**src/rtl/multi_edge_detector.sv**
```systemverilog
// Multi-channel debounced edge detector for switches and push buttons.
// Each channel is synchronised to clk and debounced on a prescaled sample tick.
// A per-channel FSM then emits a one-clk pulse on the edge type selected by mode.
// The optional event counters are built when MULTI_EDGE_DETECTOR_COUNT_EN is defined.
module multi_edge_detector #(
  parameter int unsigned CHANNELS       = 4,
  parameter int unsigned SYNC_STAGES    = 2,
  parameter int unsigned TICK_DIV       = 2500000,
  parameter int unsigned DEBOUNCE_TICKS = 3,
  parameter int unsigned CNT_W          = 8
) (
  input  logic                      clk,
  input  logic                      rst_n,
  input  logic [CHANNELS-1:0]       din,
  input  logic [1:0]                mode,
`ifdef MULTI_EDGE_DETECTOR_COUNT_EN
  input  logic                      count_clr,
  output logic [CHANNELS*CNT_W-1:0] count,
`endif
  output logic                      tick,
  output logic [CHANNELS-1:0]       level,
  output logic [CHANNELS-1:0]       pulse
);

  localparam int unsigned PW = (TICK_DIV > 1) ? $clog2(TICK_DIV) : 1;
  localparam int unsigned DW = $clog2(DEBOUNCE_TICKS + 1);

  typedef enum logic [1:0] {StLow, StRise, StHigh, StFall} state_e;

  if (SYNC_STAGES < 2 || TICK_DIV < 1 || DEBOUNCE_TICKS < 1 || CNT_W < 1) begin : g_bad_param
    $error("multi_edge_detector: illegal parameter value");
  end

  logic [PW-1:0]                       r_presc, w_presc_nxt;
  logic                                r_tick;
  logic [SYNC_STAGES-1:0][CHANNELS-1:0] r_sync;
  logic [CHANNELS-1:0]                 w_sync;
  logic [DW-1:0]                       r_db [CHANNELS];
  logic [DW-1:0]                       w_db_nxt [CHANNELS];
  logic [CHANNELS-1:0]                 r_level, w_level_nxt;
  state_e                              r_state [CHANNELS];
  state_e                              w_state_nxt [CHANNELS];
  logic [CHANNELS-1:0]                 r_pulse, w_pulse_nxt;
  logic                                w_rise_en, w_fall_en;

  assign w_sync    = r_sync[SYNC_STAGES-1];
  assign w_rise_en = ~mode[0];           // 00 or 10
  assign w_fall_en = mode[0] ^ mode[1];  // 01 or 10

  // Prescaler next count; tick is registered so it is 0 during reset even for TICK_DIV=1.
  always_comb begin
    w_presc_nxt = r_presc + 1'b1;
    if (r_presc == PW'(TICK_DIV - 1)) begin
      w_presc_nxt = '0;
    end
  end

  // Prescaler, tick strobe and synchroniser chains.
  always_ff @(posedge clk or negedge rst_n) begin
    if (!rst_n) begin
      r_presc <= '0;
      r_tick  <= 1'b0;
      r_sync  <= '0;
    end else begin
      r_presc <= w_presc_nxt;
      r_tick  <= (w_presc_nxt == PW'(TICK_DIV - 1));
      r_sync  <= {r_sync[SYNC_STAGES-2:0], din};
    end
  end

  // Debounce: count consecutive differing ticks, flip level when the count completes.
  always_comb begin
    w_db_nxt    = r_db;
    w_level_nxt = r_level;
    if (r_tick) begin
      for (int i = 0; i < CHANNELS; i++) begin
        if (w_sync[i] == r_level[i]) begin
          w_db_nxt[i] = '0;
        end else if (r_db[i] == DW'(DEBOUNCE_TICKS - 1)) begin
          w_db_nxt[i]    = '0;
          w_level_nxt[i] = ~r_level[i];
        end else begin
          w_db_nxt[i] = r_db[i] + 1'b1;
        end
      end
    end
  end

  // Channel FSM next state and registered pulse selection.
  always_comb begin
    w_pulse_nxt = '0;
    for (int i = 0; i < CHANNELS; i++) begin
      w_state_nxt[i] = r_state[i];
      unique case (r_state[i])
        StLow:   if (r_level[i]) w_state_nxt[i] = StRise;
        StRise:  w_state_nxt[i] = r_level[i] ? StHigh : StFall;
        StHigh:  if (!r_level[i]) w_state_nxt[i] = StFall;
        StFall:  w_state_nxt[i] = r_level[i] ? StRise : StLow;
        default: w_state_nxt[i] = StLow;
      endcase
      w_pulse_nxt[i] = ((w_state_nxt[i] == StRise) & w_rise_en) |
                       ((w_state_nxt[i] == StFall) & w_fall_en);
    end
  end

  // Debounce counters, levels, channel FSMs and pulses.
  always_ff @(posedge clk or negedge rst_n) begin
    if (!rst_n) begin
      for (int i = 0; i < CHANNELS; i++) begin
        r_db[i]    <= '0;
        r_state[i] <= StLow;
      end
      r_level <= '0;
      r_pulse <= '0;
    end else begin
      r_db    <= w_db_nxt;
      r_state <= w_state_nxt;
      r_level <= w_level_nxt;
      r_pulse <= w_pulse_nxt;
    end
  end

  assign tick  = r_tick;
  assign level = r_level;
  assign pulse = r_pulse;

`ifdef MULTI_EDGE_DETECTOR_COUNT_EN
  logic [CNT_W-1:0] r_cnt [CHANNELS];

  // Saturating per-channel pulse counters; clear beats a coincident pulse.
  always_ff @(posedge clk or negedge rst_n) begin
    if (!rst_n) begin
      for (int i = 0; i < CHANNELS; i++) r_cnt[i] <= '0;
    end else begin
      for (int i = 0; i < CHANNELS; i++) begin
        if (count_clr) begin
          r_cnt[i] <= '0;
        end else if (r_pulse[i] && (r_cnt[i] != '1)) begin
          r_cnt[i] <= r_cnt[i] + 1'b1;
        end
      end
    end
  end

  // Pack counters onto the flat output bus.
  always_comb begin
    count = '0;
    for (int i = 0; i < CHANNELS; i++) count[i*CNT_W +: CNT_W] = r_cnt[i];
  end
`endif

endmodule

```
**config.mk**
```make
export PLATFORM = ihp-sg13g2
export DESIGN_NAME = multi_edge_detector
export DESIGN_NICKNAME = d
export VERILOG_FILES = /design/src/rtl/multi_edge_detector.sv
export SDC_FILE = /design/constraint.sdc
export NUM_CORES = 1
export LEC_CHECK = 0
export BUFFER_PORTS_ARGS = -buffer_cell sg13g2_buf_2
export CAP_MARGIN = 20
export CORE_MARGIN = 20
export CORE_UTILIZATION = 28
export CTS_BUF_LIST = sg13g2_buf_16
export CTS_CLUSTER_SIZE = 5
export DETAILED_ROUTE_END_ITERATION = 8
export GPL_ROUTABILITY_DRIVEN = 1
export HOLD_SLACK_MARGIN = 0.05
export SYNTH_ARGS = -nofsm -noshare
export SYNTH_HDL_FRONTEND = slang
export SYNTH_SLANG_ARGS = --single-unit
```
**constraint.sdc**
```tcl
create_clock -name clk -period 4 [get_ports clk]
set_input_delay 0.2 -clock clk [delete_from_list [all_inputs] [get_ports clk]]
set_output_delay 0.2 -clock clk [all_outputs]
set_load 0.02 [all_outputs]
```
* Yosys cells after proc, flatten, opt, wreduce, memory -nomap -nowiden
Cells that the tools add are included. Widths: inputs -> output; s select.
Storage, ports and cells: register bits after elaboration 55, bits of input ports 8, output and inout port bits 9, word-level logic and storage cells 111
Cells by class: $add $sub $neg 5, eq/ne operators 30, mux-type cells 29, bitwise operators 22, reduce and logical (&&, ||, !) cells 8
Operators by type and width (number):
- $eq 22x22->1 const B | 2
- $eq 2x2->1 const B | 16
- $mux 2 | 16
- $pmux 2 s4 | 4
- $add 22x1->22 const B | 1
- $mux 22 | 1
- $eq 2x1->1 const B | 8
- $reduce_and 3->1 | 4
- $not 1->1 | 9
- $add 2x1->2 const B | 4
- $and 1x1->1 | 8
- $logic_not 2->1 | 4
- $mux 1 | 8
- $eq 1x1->1 | 4
- $or 1x1->1 | 4
- $xor 1x1->1 | 1

* Depth between registers and ports, before layout
Gate-level depths: netlist of run 1.
depth after elaboration 5, mapped depth 6

* Worst setup path before layout of run 1
Ideal clock, no wire load.
kind reg-to-reg, start reg r_presc[0], end reg r_tick (netlist: tick), setup time 120 ps, arrival time 1219 ps, slack 2661 ps, cell stages (with the launch flop) 7, path buffers 1, period minus slack after synthesis 1339 ps, cells stage by stage dfrbpq_1 nand4_1 buf_2 nor4_1 mux2_1 nor4_1 and4_1
Between the ends: word-level cells in the longest chain between the ends 3, elaborated cells on any way between the ends 4, classes of those cells 1 x add/sub; 2 x eq/ne; 1 x mux
RTL lines:
- from (decl) | RTL line 34 | logic [PW-1:0] r_presc, w_presc_nxt;
- from (signal assigned) | RTL line 65 | r_presc <= w_presc_nxt;
- $add 22x1->22 or $eq 22x22->1 (tied branches) | RTL line 52, 53
- $mux 22 * | RTL line 53 | if (r_presc == PW'(TICK_DIV - 1)) begin
- $eq 22x22->1 * | RTL line 66 | r_tick <= (w_presc_nxt == PW'(TICK_DIV - 1));
- to (signal assigned) | RTL line 66
- to (decl) | RTL line 35 | logic r_tick;
Every way passes the cells marked *; elsewhere a longest branch is shown, timed or not. A chain may end at the register's enable or synchronous reset.

* Worst setup path after layout of run 1
Same ends and word-level chain as after synthesis.

==> summary.md, run 1 <==
| Metric | Value |
|---|---|
| Largest stage delay on the critical path | `0.34 ns` |
| Cells on worst reg2reg path | `5` |
| Vias after detailed routing | `between 1,500 and 2,000` |
| Clk slew on worst S/H paths | `0.02 ns` |
| Root buf cell | `buf_16` |
| Antenna cell count | `0` |
| Hold Path Origin | `din[3]` |
| Nets | `roughly 260` |
| Worst-Margin Slew | `0.3399 ns` |
| Cells after synthesis | `about 210` |
| Register area share after synthesis | `61.34%` |
| Buf+Inv Stages, Crit Path | `0` |
| RR Endpoint | `tick` |
| CTS tree | `done` |
| Final hold violations | `0` |
| Port bufs | `16` |
| Row count | `32` |
| CP Data Arrival Time | `about 1.7 ns` |
| Clk buf depth | `2` |
| Area leader, netlist | `dfrbpq_1` |
| Layout area overhead | `14.00%` |
| Clk Latency, worst-skew pair | `0.16 ns` |
| Post-CTS Repair Setup Buffers | `0` |
| Critical path depth | `5` |
| Most frequent cells in the layout | `dfrbpq_1, xnor2_1, buf_2` |
| Fin crit share | `40.07%` |
| Post-Syn Area per Cell | `approximately 21 µm²` |
| Worst vdd ir | `1.751 mV` |
| Hold Crit Class | `in -> reg` |
| Die Y | `165.3 µm` |
| Initial antenna violation count | `0` |
| FF-to-FF Start | `r_presc[0]` |
| Worst-path maximum fanout | `7` |
| Gr usage total | `3.093%` |
| Design area | `5008 µm²` |
| FF-to-FF setup slack | `around 2.4 ns` |
| Setup TNS | `0 ns` |
| Gpl congestion | `0.4531` |
| Slowest-stage cell, CP | `nand4_1` |
| Final cell count without fillers | `246` |
| Total Wirelength | `5837 µm` |
| Max-slew violation count | `0` |
| Die area | `27,310 µm²` |
| First-pass GRT wire length | `9511 µm` |
| Worst Path Required | `4.04 ns` |
| Io pins | `17` |
| Synthesized flop and latch total | `55` |
| DP HPWL | `4314 µm` |
| PD cells | `245.9 nW/µm²` |
| Drt initial violations | `54` |
| Largest cells by area after synthesis | `dfrbpq_1, xnor2_1, xor2_1` |
| Via/cell ratio | `~6.3` |
| Vias in the first global route | `1,613` |
| Syn Nets | `220` |
| Worst slew margin | `86.45%` |
| CTS Sinks | `55` |
| CTS Hold Buffers Added | `0` |
| Max Cap Viol | `0` |
| Layout cell share with drive strength beyond 1 | `11.79%` |
| Post-synth cell types | `25` |
| First-pass DRT Iterations | `4` |
| Post-CTS Resized | `0` |
| CP delay by family, top | `simple AND/OR/NAND/NOR gates` |
| DR DRC count | `0` |
| Initial core utilization | `29.10%` |
| Setup crit end kind | `flop` |
| Setup violators final | `0` |
| Post-route ant nets | `0` |
| Total congestion overflow | `0` |
| Clock Skews | `0.002533 ns` |
| Clock buffer count from CTS | `9` |
| Design Power | `0.001232 W` |
| Minimum clock period | `1.603 ns` |
| Leakage power | `659.5 nW` |
| Placed instance count | `236` |
| Post-synth top area share | `61.34%` |
| WL per Instance | `23.73 µm` |
| Crit path from | `r_presc[0]` |
| Placed inst area | `around 4600 µm²` |
| Commonest non-fill, non-tap cell in the layout | `dfrbpq_1` |
| CTS HTree Levels | `3` |
| Max-fanout violation count | `0` |
| Crit-path cells | `nand4_1, nor4_1, mux2_1, nor4_1, and4_1` |
| Ys Warns | `1` |
| Outcome | `finished, final reports clean` |
| Mapped Area | `4393 µm²` |
| Tap cells | `0` |
| Type of origin of the critical path | `flop` |
| Die width | `~170 µm` |
| Core Area | `15,100 µm²` |
| CP dominant cell by count | `nor4_1` |
| CP Capture Point | `tick` |
| WS Path Type | `reg -> reg` |
| RSZ-0062 raised after global routing | `false` |
| Fmax | `0.6239 GHz` |
| Largest net degree at the start of global routing | `9` |
==> synthesized netlist by cell type <==
cell type,number
mux2_1,6
a21o_1,4
xnor2_1,22
a22oi_1,1
and3_1,1
nand4_1,7
nand2_1,8
and4_1,5
nor4_1,4
xor2_1,13
buf_2,1
nand3b_1,4
nor2b_1,1
nand3_1,14
nor4_2,3
nor3_1,9
buf_1,2
nor2_1,15
nor2_2,1
nand2b_1,11
and2_1,1
o21ai_1,9
inv_1,13
a21oi_1,2
dfrbpq_1,55
==> per-stage QoR <==
| step | util (%) | setup slack [ns] | hold slack (ns) |
|---|---|---|---|
| after floorplan | - | 2.661 | 0.1836 |
| after global placement | 30.43 | 2.487 | 0.1839 |
| after detailed placement | 30.43 | 2.405 | 0.1842 |
| after CTS | 33.17 | 2.400 | 0.1147 |
| after global routing | 33.17 | 2.319 | 0.1123 |
| final | 33.17 | 2.397 | 0.1269 |
==> how the worst min path moves through the flow <==
stage / endpoint / slack, ns / depth (start not counted)
after floorplan: w_sync[0] / 0.18 / 0
after global routing: r_sync[0] / 0.11 / 1
final: r_sync[3] / 0.13 / 1
after detailed placement: w_sync[0] / 0.18 / 0
after CTS: r_sync[0] / 0.11 / 1
after global placement: w_sync[1] / 0.18 / 0
==> sequential cells by signal, summed over array words and instances, names as in the netlist <==
signal / flops
tick: 1
r_db: 8
r_presc: 22
r_state: 8
pulse: 4
w_sync: 4
level: 4
r_sync: 4
==> power breakdown <==
group | internal [W] | switching (W) | total, W
Sequential | 0.000742 | 0.000000970 | 0.000743
Clock | 0.000327 | 0.000147 | 0.000475
Combinational | 0.00000401 | 0.00000920 | 0.0000132
==> kinds of logic (layout without fill, tap and decap cells) <==
logic type,after synthesis,after routing,share of synthesized area [%]
and+or+nand+nor,84,84,18.79
DFF,55,55,61.34
xor gates and xnor gates,35,35,11.57
AOI/OAI and AO/OA,16,16,3.675
buffers and inverters,16,50,2.148
muxes,6,6,2.478
==> per-layer routing <==
metal   wire length, µm  vias to the layer above  GRT usage, %
Metal4               23                        0             0
Metal2             3178                      700         7.235
Metal1                -                      840             -
Metal3             2634                        8         5.332
Metal5                0                        -             0
==> area by class of cell <==
cell class              count  area (µm²)
clock buffers               9       408.2
multi-input cells         141        1604
repair buffers             27       225.0
flip-flops and latches     55        2694
fillers                   953       10090
inverters                  13       70.76
clock inverters             1       5.443
No activity file was read; power rests on OpenSTA's default activity.
==> run 2: changes to the inputs <==
==> constraint.sdc (replaced) <==
create_clock -name clk -period 1.55 [get_ports clk]
set_input_delay 0.0775 -clock clk [delete_from_list [all_inputs] [get_ports clk]]
set_output_delay 0.0775 -clock clk [all_outputs]
set_load 0.02 [all_outputs]
==> run 2 against run 1 <==
Effect of this change:
- power increased to 2.6 times the previous value
- non-clock buffer count increased by 13
- setup slack got worse by 2.3 ns
- hold slack got worse by 0.028 ns
- first-iteration DRC count decreased by 11%
- critical endpoint unchanged
- largest power group unchanged
==> summary.md, run 2 (synthesis gave the netlist of run 1 again) <==
| Metric | Value |
|---|---|
| WS Path Type | `reg -> reg` |
| DR DRC count | `0` |
| Reg with most FFs | `r_presc` |
| Worst Path Required | `1.59 ns` |
| Via/cell ratio | `6.166` |
| Cells on worst reg2reg path | `5` |
| Layout area overhead | `16.98%` |
| Total congestion overflow | `0` |
| Type of origin of the critical path | `flop` |
| CTS HTree Levels | `3` |
| Pre-CTS setup slack | `0.1313 ns` |
| DP HPWL | `~4400 µm` |
| Clk buf depth | `2` |
| Clk Latency, worst-skew pair | `0.16 ns` |
| Nets | `268` |
| Root buf cell | `buf_16` |
| Post-CTS Resized | `0` |
| Worst-Margin Slew | `0.3037 ns` |
| Design area | `between 5000 and 6000 µm²` |
| Clk slew on worst S/H paths | `0.02 ns` |
| CP dominant cell by count | `nor4_1` |
| Die Y | `roughly 170 µm` |
| Worst-path maximum fanout | `5` |
| FF-to-FF Start | `r_presc[11]` |
| RSZ-0062 raised after global routing | `false` |
| Setup violators final | `0` |
| Commonest non-fill, non-tap cell in the layout | `dfrbpq_1` |
| Port bufs | `16` |
| Core Area | `15,100 µm²` |
| Vias after detailed routing | `~1,600` |
| Largest net degree at the start of global routing | `9` |
| Die width | `165.3 µm` |
| Leakage power | `between 600 and 700 nW` |
| CP Data Arrival Time | `1.47 ns` |
| Row count | `32` |
| Layout cell share with drive strength beyond 1 | `11.20%` |
| Final hold violations | `0` |
| First-pass DRT Iterations | `4` |
| Worst vdd ir | `22.83 mV` |
| Max Cap Viol | `0` |
| Max reg flops | `22` |
| Worst slew margin | `between 80 and 90%` |
| Fmax | `0.6983 GHz` |
| Slowest-stage cell, CP | `nor4_1` |
| Die area | `27,310 µm²` |
| Io pins | `17` |
| WL per Instance | `22.83 µm` |
| Fin crit share | `92.39%` |
| Antenna cell count | `0` |
| Clock Skews | `roughly 0.0023 ns` |
| Setup crit end kind | `flop` |
| Most frequent cells in the layout | `dfrbpq_1, xnor2_1, buf_1` |
| Drt initial violations | `48` |
| CTS Sinks | `55` |
| Setup TNS | `0 ns` |
| Hold Crit Class | `in -> async` |
| Crit-path cells | `nand4_1, nor4_1, mux2_1, nor4_1, and4_1` |
| Max-slew violation count | `0` |
| Vias in the first global route | `1,708` |
| Top Registers | `r_presc: 22 flops, r_db: 8 flops, r_state: 8 flops` |
| Clock buffer count from CTS | `9` |
| RR Endpoint | `tick` |
| Minimum clock period | `about 1.4 ns` |
| Initial core utilization | `29.10%` |
| CTS tree | `done` |
| Design Power | `~0.0032 W` |
| FF-to-FF setup slack | `0.12 ns` |
| Total Wirelength | `5912 µm` |
| Initial antenna violation count | `0` |
| Placed inst area | `4659 µm²` |
| Gpl congestion | `0.4531` |
| Crit path from | `r_presc[11]` |
| Filler cell count | `942` |
| Gr usage total | `3.160%` |
| Final setup margin | `approximately 0.12 ns` |
| CP Capture Point | `tick` |
| Outcome | `finished, final reports clean` |
| Tap cells | `0` |
| Largest stage delay on the critical path | `0.32 ns` |
| First-pass GRT wire length | `9655 µm` |
| Max-fanout violation count | `0` |
| PD cells | `~620 nW/µm²` |
| Post-route ant nets | `0` |
==> run 2: cell count changes in the layout (fill, tap and decap cells not counted) <==
cell           before  now
buf_1              11   20
dlygate4sd3_1       0    4
==> run 2: through the flow <==
stage               utilization (%)  hold slack (ns)  instances
finish                        34.04          0.09858        259
global placement              30.87           0.1693        245
floorplan                         -           0.1097        212
global route                  34.04          0.09260        259
CTS                           34.04          0.09202        259
detailed placement            30.87           0.1685        245
==> run 2: cell type report <==
class / instances / area (µm²) / share of cell area, %
clock buffers: 9 / 408.2 / 7.945
clock inverters: 1 / 5.443 / 0.1059
inverters: 13 / 70.76 / 1.377
multi-input cells: 141 / 1604 / 31.21
flip-flops and latches: 55 / 2694 / 52.44
repair buffers: 40 / 355.6 / 6.921
==> run 2: report_power, final <==
group	internal (W)	switching (W)
combinational	0.0000172	0.0000255
clock	0.000845	0.000387
sequential	0.00192	0.00000262
total	0.00278	0.000415
==> run 2: worst min-delay path by stage <==
stage / from / cells after the start / endpoint / slack (ns)
after global placement: din[2] / 1 / r_sync[2] / 0.17
after detailed placement: din[2] / 1 / r_sync[2] / 0.17
after global routing: rst_n / 1 / r_db[7] / 0.09
after CTS: rst_n / 1 / r_db[7] / 0.09
final: rst_n / 1 / r_db[7] / 0.1
after floorplan: din[0] / 0 / r_sync[0] / 0.11
==> run 2: routing by layer <==
metal	track usage [%]	routed length (µm)	part of all wire [%]	up-vias
Metal1	-	-	-	867
Metal2	7.538	3127	53	703
Metal3	5.332	2686	45	27
Metal4	0	97	1.6	0
Metal5	0	0	0	-
==> run 2: what timing repair did <==
item | 4_1_cts | 5_1_grt
endpoints found under the hold margin | 4 | 0
hold buffers | 4 | 0
setup buffers | 0 | 0
endpoints found under the setup margin | 0 | 0
==> run 2: critical path: cells and delay by family, from the launching register on <==
kind / cells / cell delay, ns
mux: 1 / 0.24
simple gates: 4 / 0.85
flops: 1 / 0.22
